`src/rtl/join_pkg.sv`:
```
// Shared definitions for the stream-R join pipeline scheduler: FSM encoding and
// small helpers for valid-flag indexing and drain length.
package join_pkg;

  typedef enum logic [2:0] {
    StIdle,
    StLoad,
    StProbe,
    StDrain,
    StClear,
    StWaitEmpty
  } state_e;

  // Tuples carry their valid flag in the most significant bit.
  function automatic int unsigned valid_idx(input int unsigned width);
    return width - 1;
  endfunction

  // DRAIN_CYCLES = 2*STAGE_NUMS: long enough for the last window tuple to pass every stage.
  function automatic int unsigned drain_cycles(input int unsigned stages);
    return 2 * stages;
  endfunction

endpackage

```
`src/rtl/result_skid_fifo.sv`:
```
// Two-entry skid FIFO for pipeline results; exposes current and next occupancy so the
// owner can register a pause request one cycle ahead.
module result_skid_fifo #(
  parameter int unsigned WIDTH = 64
) (
  input  logic             clk,
  input  logic             rst_n,
  input  logic             push,
  input  logic [WIDTH-1:0] push_data,
  input  logic             pop,
  output logic [WIDTH-1:0] pop_data,
  output logic [1:0]       occupancy,
  output logic [1:0]       occupancy_next,
  output logic             dropped
);

  logic [WIDTH-1:0] mem0_q, mem1_q;
  logic             wr_ptr_q, rd_ptr_q;
  logic [1:0]       count_q;
  logic             pop_ok, push_ok;

  assign pop_ok    = pop & (count_q != 2'd0);
  // A full FIFO still accepts when the head leaves in the same cycle.
  assign push_ok   = push & ((count_q != 2'd2) | pop_ok);
  assign dropped   = push & ~push_ok;
  assign occupancy = count_q;
  assign pop_data  = (count_q == 2'd0) ? '0 : (rd_ptr_q ? mem1_q : mem0_q);

  always_comb begin
    occupancy_next = count_q;
    if (push_ok && !pop_ok) begin
      occupancy_next = count_q + 2'd1;
    end else if (pop_ok && !push_ok) begin
      occupancy_next = count_q - 2'd1;
    end
  end

  always_ff @(posedge clk) begin
    if (!rst_n) begin
      mem0_q   <= '0;
      mem1_q   <= '0;
      wr_ptr_q <= 1'b0;
      rd_ptr_q <= 1'b0;
      count_q  <= 2'd0;
    end else begin
      if (push_ok && !wr_ptr_q) mem0_q <= push_data;
      if (push_ok && wr_ptr_q)  mem1_q <= push_data;
      if (push_ok) wr_ptr_q <= ~wr_ptr_q;
      if (pop_ok)  rd_ptr_q <= ~rd_ptr_q;
      count_q <= occupancy_next;
    end
  end

endmodule

```
`src/rtl/join_pipeline_scheduler.sv`:
```
// Batch sequencer for the join pipeline: load stream tuples, probe with window tuples,
// drain, clear; also turns the pipeline result tail into a valid/ready stream.
module join_pipeline_scheduler
  import join_pkg::*;
#(
  parameter int unsigned WINDOW_TUPLE_WIDTH = 64,
  parameter int unsigned STREAM_TUPLE_WIDTH = 64,
  parameter int unsigned RESULT_PAIR_WIDTH  = 64,
  parameter int unsigned STAGE_NUMS         = 8,
  parameter int unsigned WLEN_WIDTH         = 32
) (
  input  logic                          aclk,
  input  logic                          aresetn,
  input  logic                          start,
  input  logic [WLEN_WIDTH-1:0]         window_len,
  output logic                          busy,
  output logic                          done,
  input  logic                          s_stream_valid,
  output logic                          s_stream_ready,
  input  logic                          s_stream_last,
  input  logic [STREAM_TUPLE_WIDTH-1:0] s_stream_data,
  input  logic                          s_window_valid,
  output logic                          s_window_ready,
  input  logic [WINDOW_TUPLE_WIDTH-1:0] s_window_data,
  input  logic                          pipe_stream_full,
  output logic                          pipe_stream_clear,
  output logic [STREAM_TUPLE_WIDTH-1:0] pipe_stream_tuple,
  input  logic                          pipe_window_full,
  output logic [WINDOW_TUPLE_WIDTH-1:0] pipe_window_tuple,
  input  logic [RESULT_PAIR_WIDTH-1:0]  pipe_result,
  output logic                          pipe_result_feedback,
  output logic                          m_result_valid,
  input  logic                          m_result_ready,
  output logic [RESULT_PAIR_WIDTH-1:0]  m_result_data,
  output logic                          err_overflow
);

  localparam int unsigned DrainCycles = drain_cycles(STAGE_NUMS);
  localparam int unsigned LoadW       = $clog2(STAGE_NUMS + 1);
  localparam int unsigned DrainW      = $clog2(DrainCycles + 1);
  localparam int unsigned ResultValid = valid_idx(RESULT_PAIR_WIDTH);

  state_e                state_q, state_d;
  logic [WLEN_WIDTH-1:0] win_len_q, win_len_d;
  logic [WLEN_WIDTH-1:0] win_cnt_q, win_cnt_d;
  logic [LoadW-1:0]      load_cnt_q, load_cnt_d;
  logic [DrainW-1:0]     drain_cnt_q, drain_cnt_d;
  logic                  stream_hs, window_hs;

  logic       result_push, result_pop, result_drop;
  logic [1:0] result_occ, result_occ_next;
  logic       feedback_d, err_overflow_d;

  assign busy      = (state_q != StIdle);
  assign stream_hs = s_stream_valid & ~pipe_stream_full;
  assign window_hs = s_window_valid & ~pipe_window_full & ~pipe_result_feedback;

  always_comb begin
    state_d           = state_q;
    win_len_d         = win_len_q;
    win_cnt_d         = win_cnt_q;
    load_cnt_d        = load_cnt_q;
    drain_cnt_d       = drain_cnt_q;
    s_stream_ready    = 1'b0;
    s_window_ready    = 1'b0;
    pipe_stream_tuple = '0;
    pipe_window_tuple = '0;
    pipe_stream_clear = 1'b0;
    done              = 1'b0;
    unique case (state_q)
      StIdle: begin
        if (start) begin
          win_len_d   = window_len;
          win_cnt_d   = '0;
          load_cnt_d  = '0;
          drain_cnt_d = '0;
          state_d     = StLoad;
        end
      end
      StLoad: begin
        s_stream_ready = ~pipe_stream_full;
        if (stream_hs) begin
          pipe_stream_tuple = s_stream_data;
          load_cnt_d        = load_cnt_q + 1'b1;
          if (load_cnt_d == LoadW'(STAGE_NUMS) || s_stream_last) state_d = StProbe;
        end
      end
      StProbe: begin
        // Also covers window_len == 0: nothing is offered, straight to drain.
        if (win_cnt_q == win_len_q) begin
          state_d = StDrain;
        end else begin
          s_window_ready = ~pipe_window_full & ~pipe_result_feedback;
          if (window_hs) begin
            pipe_window_tuple = s_window_data;
            win_cnt_d         = win_cnt_q + 1'b1;
            if (win_cnt_d == win_len_q) state_d = StDrain;
          end
        end
      end
      StDrain: begin
        if (!pipe_result_feedback) begin
          drain_cnt_d = drain_cnt_q + 1'b1;
          if (drain_cnt_d == DrainW'(DrainCycles)) state_d = StClear;
        end
      end
      StClear: begin
        pipe_stream_clear = 1'b1;
        state_d           = StWaitEmpty;
      end
      StWaitEmpty: begin
        if (!pipe_stream_full) begin
          done    = 1'b1;
          state_d = StIdle;
        end
      end
      default: state_d = StIdle;
    endcase
  end

  assign result_push    = pipe_result[ResultValid];
  assign m_result_valid = (result_occ != 2'd0);
  assign result_pop     = m_result_valid & m_result_ready;
  assign feedback_d     = (result_occ_next != 2'd0);
  assign err_overflow_d = err_overflow | result_drop;

  result_skid_fifo #(
    .WIDTH(RESULT_PAIR_WIDTH)
  ) u_result_fifo (
    .clk            (aclk),
    .rst_n          (aresetn),
    .push           (result_push),
    .push_data      (pipe_result),
    .pop            (result_pop),
    .pop_data       (m_result_data),
    .occupancy      (result_occ),
    .occupancy_next (result_occ_next),
    .dropped        (result_drop)
  );

  always_ff @(posedge aclk) begin
    if (!aresetn) begin
      state_q              <= StIdle;
      win_len_q            <= '0;
      win_cnt_q            <= '0;
      load_cnt_q           <= '0;
      drain_cnt_q          <= '0;
      pipe_result_feedback <= 1'b0;
      err_overflow         <= 1'b0;
    end else begin
      state_q              <= state_d;
      win_len_q            <= win_len_d;
      win_cnt_q            <= win_cnt_d;
      load_cnt_q           <= load_cnt_d;
      drain_cnt_q          <= drain_cnt_d;
      pipe_result_feedback <= feedback_d;
      err_overflow         <= err_overflow_d;
    end
  end

endmodule

```
`config.mk`:
```
export PLATFORM = ihp-sg13g2
export DESIGN_NAME = join_pipeline_scheduler
export DESIGN_NICKNAME = d
export VERILOG_FILES = /design/src/rtl/join_pkg.sv /design/src/rtl/result_skid_fifo.sv /design/src/rtl/join_pipeline_scheduler.sv
export SDC_FILE = /design/constraint.sdc
export NUM_CORES = 1
export LEC_CHECK = 0
export BUFFER_PORTS_ARGS = -buffer_cell sg13g2_buf_2
export CAP_MARGIN = 20
export CORE_MARGIN = 20
export CORE_UTILIZATION = 28
export CTS_CLUSTER_DIAMETER = 50
export DETAILED_ROUTE_END_ITERATION = 8
export HOLD_SLACK_MARGIN = 0.03
export PLACE_DENSITY = 0.55
export SLEW_MARGIN = 20
export SYNTH_ARGS = -nofsm -noshare
export SYNTH_HDL_FRONTEND = slang
export SYNTH_HIERARCHICAL = 1
export SYNTH_SLANG_ARGS = --single-unit
```
`constraint.sdc`:
```
create_clock -name aclk -period 2.06 [get_ports aclk]
set_input_delay 0.103 -clock aclk [delete_from_list [all_inputs] [get_ports aclk]]
set_output_delay 0.103 -clock aclk [all_outputs]
set_load 0.01 [all_outputs]
```
==> flow_summary_export.csv, run 1 <==
group,metric,value,unit
worst_setup_path,rrSetupSlack,0.05,ns
clock_network,clk_pin_slew,0.02,ns
hold_path,whs_endpoint,"u_result_fifo/mem0_q[33]$_SDFFE_PN0P_",
final_layout,nFillCells,5449,
yosys,synth.avg_cell_area,15.8,µm²
clock_network,clock-root-buffer,"buf_16",
sta,fmax,498,MHz
place,detailed_place_hpwl,53700,µm
worst_setup_path,worst_ep_required_time,2.20,ns
final_layout,final_common_cell,"buf_2",
final_layout,finalNetCount,2577,
sta,fin_crit,2.01,ns
global_route,gr-usage-metal2,0.173,
place,place.gp.congestion,0.615,
clock_network,cts_tree,"built",
yosys,yosysSeqAreaShare,0.420,
worst_setup_path,r2r_start,"win_cnt_q[11]$_SDFFE_PN0P_",
sta,drv_fanout,0,
clock_network,clockBufferDepth,3,
sta,setup_violations,0,
final_layout,area_growth,37.3,%
worst_setup_path,crit_fanout,7,
routing,drt_iter0_drc,482,
final_layout,fin_area,33700,µm²
routing,vias,12500,
worst_setup_path,startpoint,"win_cnt_q[11]$_SDFFE_PN0P_",
die,core,86100,µm²
hold_path,hold_start,"pipe_result[33]",
die,rows,77,
sta,finalClockSkew,0.00810,ns
routing,wl,65900,µm
worst_setup_path,rr_worst_depth,20,
yosys,synth_warnings,4,
final_layout,drive_gt1_frac,0.284,
worst_setup_path,criticalPathCategory,"flip-flop to flip-flop",
outcome,run_status,"finished, final reports clean",
die,die_h,336,µm
power_and_ir_drop,p_leak,3490,nW
clock_network,cts.sinks,210,
yosys,yosysUniqueCellTypes,36,
global_route,metal3_usage,0.125,
yosys,ys_ff_latch,210,
yosys,yosys-top-cells-area,"dfrbpq_1 42%, and2_1 13%, mux2_2 8.2%, a21oi_1 4.4%, nand2_1 4.1%",
die,fp.dieW,336,µm
sta,final-max-slew-violation-count,0,
global_route,antenna_found_initial,0,
sta,worst_pin_slew,0.496,ns
global_route,top_usage_layer,"Metal2",
die,initial_core_util,0.285,
job,cap_violations,0,
sta,rsz0062_at_grt,"yes",
final_layout,fin_cells,2380,
global_route,grt_pass1_vias,13000,
global_route,grt_usage,0.0737,
worst_setup_path,r2r-end,"state_q[0]$_SDFFE_PN0P_",
worst_setup_path,cp.arrival,2.15,ns
routing,ant_nets,0,
final_layout,mostFrequentLayoutCells,"449 x buf_2, 338 x and2_1, 210 x tiehi",
place,dpl-instance-area,29700,µm²
worst_setup_path,cp-end-kind,"flip-flop",
die,io_pins,433,
global_route,grt-ovfl-total,0,
place,port_buffers,432,
die,n_tap_cell,0,
place,dp.cells,2224,
clock_network,htree_levels,3,
yosys,synth_top_cell_by_area,"dfrbpq_1",
power_and_ir_drop,powerDensity,411,nW/µm²
sta,post-route-period-util,0.975,
global_route,gr-usage-metal4,0.000754,
sta,final_hold_viol_count,0,
power_and_ir_drop,ir_worst_vdd,13.8,mV
yosys,synth.top_cell.area_share,0.420,
global_route,grt_max_degree,9,
sta,slew-limit-headroom,0.802,
routing,via_per_inst,5.27,
die,die_area,113000,µm²
routing,drtPass1Iterations,4,
routing,route.detailed.drc,0,
routing,wire_per_inst,27.7,µm
hold_path,min_path_type,"input port to flip-flop",
yosys,synthCells,1550,
yosys,synth_area,24500,µm²
global_route,grt_pass1_wl,96500,µm
worst_setup_path,start_kind,"flip-flop",
hold_path,hold_depth,3,
clock_network,clk_latency,0.28,ns
clock_network,cts_buffers,55,
final_layout,antennaDiodeCount,0,
[stage by stage]
step / TNS, ns / total power [mW] / hold WS [ns] / setup slack (ns) / utilization
3_3_place_gp: 0 / 7.35 / 0.282 / 0.277 / 0.345
6_report: 0 / 13.8 / 0.0987 / 0.0511 / 0.391
2_1_floorplan: 0 / 6.84 / 0.212 / 0.563 / -
3_5_place_dp: 0 / 7.37 / 0.285 / 0.218 / 0.345
5_1_grt: -0.0699 / 14.3 / 0.0659 / -0.0699 / 0.391
4_1_cts: 0 / 13.9 / 0.0679 / 0.000969 / 0.388
[worst max-delay path: stages (launching register included)]
cell and delay, ns:
dfrbpq_2 0.21, xnor2_1 0.15, buf_1 0.11, buf_1 0.06, buf_1 0.06, buf_1 0.06
buf_1 0.06, buf_1 0.06, buf_1 0.07, buf_1 0.08, buf_1 0.08, buf_1 0.06
buf_1 0.06, buf_1 0.07, buf_1 0.07, nand2_1 0.05, a21oi_1 0.07, o21ai_1 0.12
nor4_1 0.13, nand4_1 0.13, o21ai_1 0.10
[final cells by class]
cell class / count / area [µm²] / area share
multi-input cells: 1171 / 12500 / 0.371
flip-flops and latches: 210 / 10300 / 0.307
repair buffers: 667 / 6040 / 0.179
clock buffers: 68 / 2950 / 0.0878
tie cells: 210 / 1520 / 0.0453
clock inverters: 25 / 192 / 0.00571
inverters: 29 / 158 / 0.00469
[cell families (layout without fill, tap and decap cells)]
group                  Yosys count  in the layout  synth area share
buffers and inverters          167            789            0.0717
AND/OR/NAND/NOR                793            793             0.292
AO/OA/AOI/OAI                  178            178            0.0697
other                            2            210          0.000592
XOR/XNOR                        63             63            0.0373
flip-flops                     210            210             0.420
multiplexers                   137            137             0.109
[flip-flops by register name (all words and copies together), names as in the netlist]
name and count:
state_q 3, err_overflow 1, u_result_fifo/occupancy 2, u_result_fifo/mem0_q 64, u_result_fifo/rd_ptr_q 1, u_result_fifo/wr_ptr_q 1, pipe_result_feedback 1, win_len_q 32
load_cnt_q 4, win_cnt_q 32, u_result_fifo/mem1_q 64, drain_cnt_q 5
[routing by layer]
metal	vias to the layer above	wire length (µm)
Metal3	174	31200
Metal1	6718	-
Metal5	-	91
Metal4	6	1120
Metal2	5644	33400
[synth_stat cells (all sizes together)]
library cell  number
nor2              65
nor2b             12
a221oi            13
buf              138
and4               8
nor3              22
tiehi              2
nand3             58
nand4             26
nand3b             4
or3                6
and2             338
or2                5
nand2            141
o21ai             35
dfrbpq           210
mux2             137
a21oi            120
or4                3
and3              13
nand2b            75
a22oi              8
xnor2             30
xor2              33
inv               29
nor4              17
a21o               2
[how the worst max path moves through the flow]
stage / end / depth (start not counted)
floorplan: state_q[0]$_SDFFE_PN0P_ / 10
global placement: pipe_window_tuple[49] / 10
detailed placement: state_q[0]$_SDFFE_PN0P_ / 7
CTS: pipe_window_tuple[40] / 10
global route: state_q[0]$_SDFFE_PN0P_ / 20
finish: state_q[0]$_SDFFE_PN0P_ / 20
[power breakdown]
part           switching [mW]  internal [mW]  total, mW
sequential              0.106           5.83       5.93
clock                    1.79           4.64       6.43
combinational           0.742          0.716       1.46
total                    2.64           11.2       13.8
[what timing repair did]
action                     in CTS  in global routing
hold endpoints to repair       32                  0
setup endpoints to repair      24                 51
hold buffers                   32                  0
pin swaps                       9                 17
setup buffers                   7                 24
gates resized for setup         5                 24
No activity file was read; power rests on OpenSTA's default activity.
==> inputs of run 2 (changes only) <==
Settings changed: CORE_UTILIZATION 28 to 35, GPL_TIMING_DRIVEN from default to 0, PLACE_DENSITY 0.55 to 0.64.
==> flow_summary_export.csv, run 2 (synthesis results as in run 1) <==
group,metric,value,unit
outcome,run_status,"finished, final reports clean",
worst_setup_path,crit_fanout,8,
routing,ant_nets,0,
worst_setup_path,cp.arrival,1.90,ns
die,n_tap_cell,0,
routing,drtPass1Iterations,4,
worst_setup_path,r2r-end,"win_cnt_q[10]$_SDFFE_PN0P_",
final_layout,nFillCells,3899,
routing,route.detailed.drc,0,
clock_network,clock-root-buffer,"buf_8",
hold_path,hold_start,"pipe_result[52]",
final_layout,final_common_cell,"buf_2",
die,fp.dieW,305,µm
job,cap_violations,0,
routing,drt_iter0_drc,556,
final_layout,fin_area,35100,µm²
final_layout,finalNetCount,2638,
sta,final-max-slew-violation-count,0,
sta,worst_pin_slew,0.436,ns
sta,fin_crit,2.01,ns
clock_network,htree_levels,3,
final_layout,drive_gt1_frac,0.296,
final_layout,area_growth,43.1,%
clock_network,cts_buffers,50,
sta,post-route-period-util,0.973,
routing,wl,72000,µm
die,die_h,305,µm
final_layout,fin_util,0.509,
worst_setup_path,criticalPathCategory,"flip-flop to output pin",
global_route,grt_pass1_vias,13700,
die,die_area,92800,µm²
place,dpl-instance-area,30700,µm²
global_route,grt-ovfl-total,0,
routing,vias,13300,
clock_network,cts.sinks,210,
clock_network,cts_tree,"built",
sta,finalClockSkew,0.0129,ns
power_and_ir_drop,ir_worst_vdd,12.6,mV
worst_setup_path,rr_worst_depth,12,
clock_network,clk_pin_slew,0.02,ns
sta,drv_fanout,0,
worst_setup_path,start_kind,"flip-flop",
die,io_pins,433,
sta,final_hold_viol_count,0,
worst_setup_path,rrSetupSlack,0.06,ns
clock_network,clockBufferDepth,3,
die,rows,69,
final_layout,antennaDiodeCount,0,
power_and_ir_drop,powerDensity,387,nW/µm²
power_and_ir_drop,p_total,13.6,mW
power_and_ir_drop,p_leak,2400,nW
sta,setup_violations,0,
place,place.gp.congestion,0.673,
routing,via_per_inst,5.45,
global_route,antenna_found_initial,0,
hold_path,whs_endpoint,"u_result_fifo/mem1_q[52]$_SDFFE_PN0P_",
worst_setup_path,cp-end-kind,"output pin",
final_layout,fin_cells,2438,
global_route,grt_pass1_wl,105000,µm
die,core,68900,µm²
worst_setup_path,worst_ep_required_time,1.96,ns
sta,slew-limit-headroom,0.826,
die,initial_core_util,0.356,
final_layout,mostFrequentLayoutCells,"444 x buf_2, 337 x and2_1, 210 x tiehi",
place,detailed_place_hpwl,58200,µm
hold_path,min_path_type,"input port to flip-flop",
routing,wire_per_inst,29.5,µm
sta,rsz0062_at_grt,"yes",
global_route,grt_usage,0.0979,
worst_setup_path,r2r_start,"win_len_q[8]$_SDFFE_PN0P_",
global_route,grt_max_degree,11,
sta,fmax,499,MHz
clock_network,clk_latency,0.33,ns
place,dp.cells,2291,
hold_path,hold_depth,3,
place,port_buffers,430,
final_layout,largest_registers,"u_result_fifo/mem0_q: 64 flops, u_result_fifo/mem1_q: 64 flops",
[run 2: stage by stage]
step	hold WS, ns	TNS, ns	setup slack, ns
2_1_floorplan	0.212	0	0.563
3_3_place_gp	0.279	0	0.189
3_5_place_dp	0.283	-11.81	-0.322
4_1_cts	0.0301	-0.00790	-0.00500
5_1_grt	0.0310	-1.67	-0.0610
6_report	0.0523	0	0.0547
[run 2: final cells by class]
class	count	area (µm²)	share of cell area
tie	210	1520	0.0435
sequential	210	10300	0.294
clock buffer	69	2760	0.0787
multi-input combinational	1171	12500	0.356
inverter	29	158	0.00450
buffer	132	1710	0.0487
clock inverter	16	118	0.00336
timing repair buffer	601	6010	0.172
[run 2: critical path: stages (launching register included)]
cell and delay (ns):
dfrbpq_1 0.17, buf_2 0.08, buf_8 0.08, xor2_1 0.13, nor4_2 0.15, nand4_1 0.15, buf_4 0.12, o21ai_1 0.11
nor2_1 0.07, buf_4 0.09, buf_16 0.09, buf_4 0.09, buf_8 0.09, and2_1 0.08, buf_2 0.09
[run 2: worst max path at each step]
stage,from,to,slack [ns],depth (start not counted)
6_report,win_cnt_q[17]$_SDFFE_PN0P_,pipe_window_tuple[2],0.05,14
5_1_grt,win_cnt_q[17]$_SDFFE_PN0P_,pipe_window_tuple[60],-0.06,14
4_1_cts,win_cnt_q[17]$_SDFFE_PN0P_,pipe_window_tuple[24],-0.005,14
3_5_place_dp,state_q[1]$_SDFFE_PN0P_,win_cnt_q[10]$_SDFFE_PN0P_,-0.32,14
3_3_place_gp,state_q[1]$_SDFFE_PN0P_,win_cnt_q[10]$_SDFFE_PN0P_,0.19,11
2_1_floorplan,win_cnt_q[2]$_SDFFE_PN0P_,state_q[0]$_SDFFE_PN0P_,0.56,10
[run 2: power by group]
group,internal [mW],switching (mW),total (mW)
combinational,0.818,0.825,1.64
clock,4.28,1.71,5.99
sequential,5.82,0.0973,5.92
[run 2: what timing repair did]
item	4_1_cts	5_1_grt
setup buffers	6	18
hold buffers	37	5
gates cloned	0	0
pin swaps	10	43
resized for setup	40	44
endpoints found under the hold margin	37	6
endpoints found under the setup margin	100	153
[run 2: layer usage]
metal   vias to the layer above  share of wire  GRT usage  routed length (µm)
Metal1                     6855              -          -                   -
Metal2                     6133           0.50      0.230               36200
Metal3                      305           0.46      0.163               33200
Metal4                        6          0.034    0.00472                2450
Metal5                        -         0.0017   0.000220                 123
==> inputs of run 3 (changes only) <==
Settings changed: CORE_UTILIZATION 35 to 30, PLACE_DENSITY 0.64 to 0.57.
==> flow_summary_export.csv, run 3 (synthesis results as in run 1) <==
group,metric,value,unit
outcome,run_status,"finished, final reports clean",
worst_setup_path,start_kind,"flip-flop",
sta,rsz0062_at_grt,"yes",
routing,route.detailed.drc,0,
worst_setup_path,cp.depth,12,
power_and_ir_drop,p_leak,3070,nW
die,n_tap_cell,0,
power_and_ir_drop,ir_worst_vdd,6.87,mV
die,rows,74,
final_layout,mostFrequentLayoutCells,"459 x buf_2, 338 x and2_1, 210 x tiehi",
place,detailed_place_hpwl,57900,µm
worst_setup_path,path_delay_family,"simple AND/OR/NAND/NOR gates",
routing,via_per_inst,5.36,
global_route,grt_pass1_wl,103000,µm
final_layout,final_common_cell,"buf_2",
routing,ant_nets,0,
place,place.gp.congestion,0.653,
die,die_area,106000,µm²
final_layout,finalNetCount,2643,
worst_setup_path,rrSetupSlack,0.13,ns
final_layout,area_growth,41.8,%
die,die_h,326,µm
clock_network,htree_levels,3,
global_route,antenna_found_initial,0,
routing,drtPass1Iterations,5,
final_layout,fin_area,34800,µm²
clock_network,cts.sinks,210,
routing,wl,71200,µm
worst_setup_path,r2r-end,"win_cnt_q[21]$_SDFFE_PN0P_",
worst_setup_path,path_buf_inv,6,
sta,fin_hold_ws,0.0600,ns
clock_network,clk_latency,0.27,ns
worst_setup_path,criticalPathCategory,"flip-flop to output pin",
global_route,grt_pass1_vias,13400,
worst_setup_path,cp-end-kind,"output pin",
sta,fin_setup_tns,0,ns
die,core,79900,µm²
power_and_ir_drop,p_total,13.6,mW
sta,worst_pin_slew,0.447,ns
clock_network,clock-root-buffer,"buf_16",
final_layout,fin_util,0.435,
sta,fin_crit,1.97,ns
worst_setup_path,crit_fanout,8,
clock_network,clockBufferDepth,3,
sta,finalClockSkew,0.0112,ns
die,initial_core_util,0.307,
sta,drv_fanout,0,
sta,final-max-slew-violation-count,0,
sta,setup_violations,0,
routing,wire_per_inst,29.2,µm
worst_setup_path,critical_path.max_stage_delay,0.24,ns
routing,dr_wl_metal4,2380,µm
die,fp.dieW,326,µm
global_route,grt-ovfl-total,0,
sta,post-route-period-util,0.954,
worst_setup_path,crit_chain,"buf_8 > xor2_1 > or4_1 > or4_1 > o21ai_1 > nor2_1 > buf_4 > buf_16 > buf_2 > buf_8 > and2_1 > buf_2",
clock_network,clk_pin_slew,0.02,ns
sta,slew-limit-headroom,0.822,
clock_network,cts_tree,"built",
clock_network,cts_buffers,55,
global_route,grt_max_degree,11,
job,cap_violations,0,
worst_setup_path,cpMaxStageDelayCell,"or4_1",
worst_setup_path,r2r_start,"state_q[1]$_SDFFE_PN0P_",
power_and_ir_drop,powerDensity,390,nW/µm²
worst_setup_path,cp.arrival,1.86,ns
worst_setup_path,startpoint,"win_cnt_q[0]$_SDFFE_PN0P_",
final_layout,largest_registers,"u_result_fifo/mem0_q: 64 flops, u_result_fifo/mem1_q: 64 flops",
routing,vias,13100,
worst_setup_path,worst_ep_required_time,1.96,ns
die,io_pins,433,
routing,wl_metal2,35600,µm
worst_setup_path,rr_worst_depth,13,
worst_setup_path,critPathCapture,"pipe_window_tuple[46]",
place,dpl-instance-area,30700,µm²
routing,route.metal3.wl,33200,µm
sta,fmax,509,MHz
global_route,grt_usage,0.0845,
hold_path,min_path_type,"input port to flip-flop",
sta,final_hold_viol_count,0,
final_layout,drive_gt1_frac,0.297,
place,port_buffers,430,
final_layout,antennaDiodeCount,0,
routing,drt_iter0_drc,576,
-- run 3: worst register-to-register path: cells and delay by family (launching register included) --
kind / cells / stage delay (ns)
muxes: 1 / 0.19
buffers and inverters: 7 / 0.78
DFF: 1 / 0.17
AOI/OAI and AO/OA: 1 / 0.07
and+or+nand+nor: 4 / 0.59
-- run 3: power by group --
group	switching [mW]	total [mW]	internal (mW)
Sequential	0.0971	5.92	5.83
Clock	1.73	6.01	4.28
Combinational	0.824	1.63	0.806
-- run 3: how the worst min path moves through the flow --
stage | slack [ns] | endpoint | start | depth (start not counted)
global route | 0.08 | win_len_q[6]$_SDFFE_PN0P_ | window_len[6] | 3
floorplan | 0.21 | win_len_q[0]$_SDFFE_PN0P_ | window_len[0] | 2
finish | 0.06 | win_len_q[6]$_SDFFE_PN0P_ | window_len[6] | 3
CTS | 0.03 | win_len_q[21]$_SDFFE_PN0P_ | window_len[21] | 3
detailed placement | 0.28 | win_len_q[20]$_SDFFE_PN0P_ | window_len[20] | 3
global placement | 0.28 | win_len_q[30]$_SDFFE_PN0P_ | window_len[30] | 3
-- run 3: area by class of cell --
type / instances / area, µm²
inverter: 29 / 158
timing repair buffer: 600 / 5780
clock buffer: 62 / 2730
tie: 210 / 1520
buffer: 133 / 1590
fill: 4894 / 45100
clock inverter: 23 / 171
multi-input combinational: 1171 / 12500
sequential: 210 / 10300
-- run 3: what timing repair did --
item                                   CTS  global route
hold buffers                            30             1
setup endpoints to repair              113           141
gates resized for setup                 36            36
setup buffers                           16            22
endpoints found under the hold margin   30             1
pin swaps                               11            26
-- run 3: routing by layer --
metal / track usage / vias up / share of wire
Metal2: 0.198 / 5920 / 0.50
Metal3: 0.142 / 272 / 0.47
Metal4: 0.00383 / 2 / 0.033
Metal1: - / 6868 / -
Metal5: 0 / - / 0.00020
-- run 3: stage by stage --
step                instances  setup WS [ns]
finish                   2438         0.0939
global route             2438        -0.0195
CTS                      2422      0.0000244
detailed placement       2292         -0.390
global placement         2188          0.176
floorplan                1758          0.563
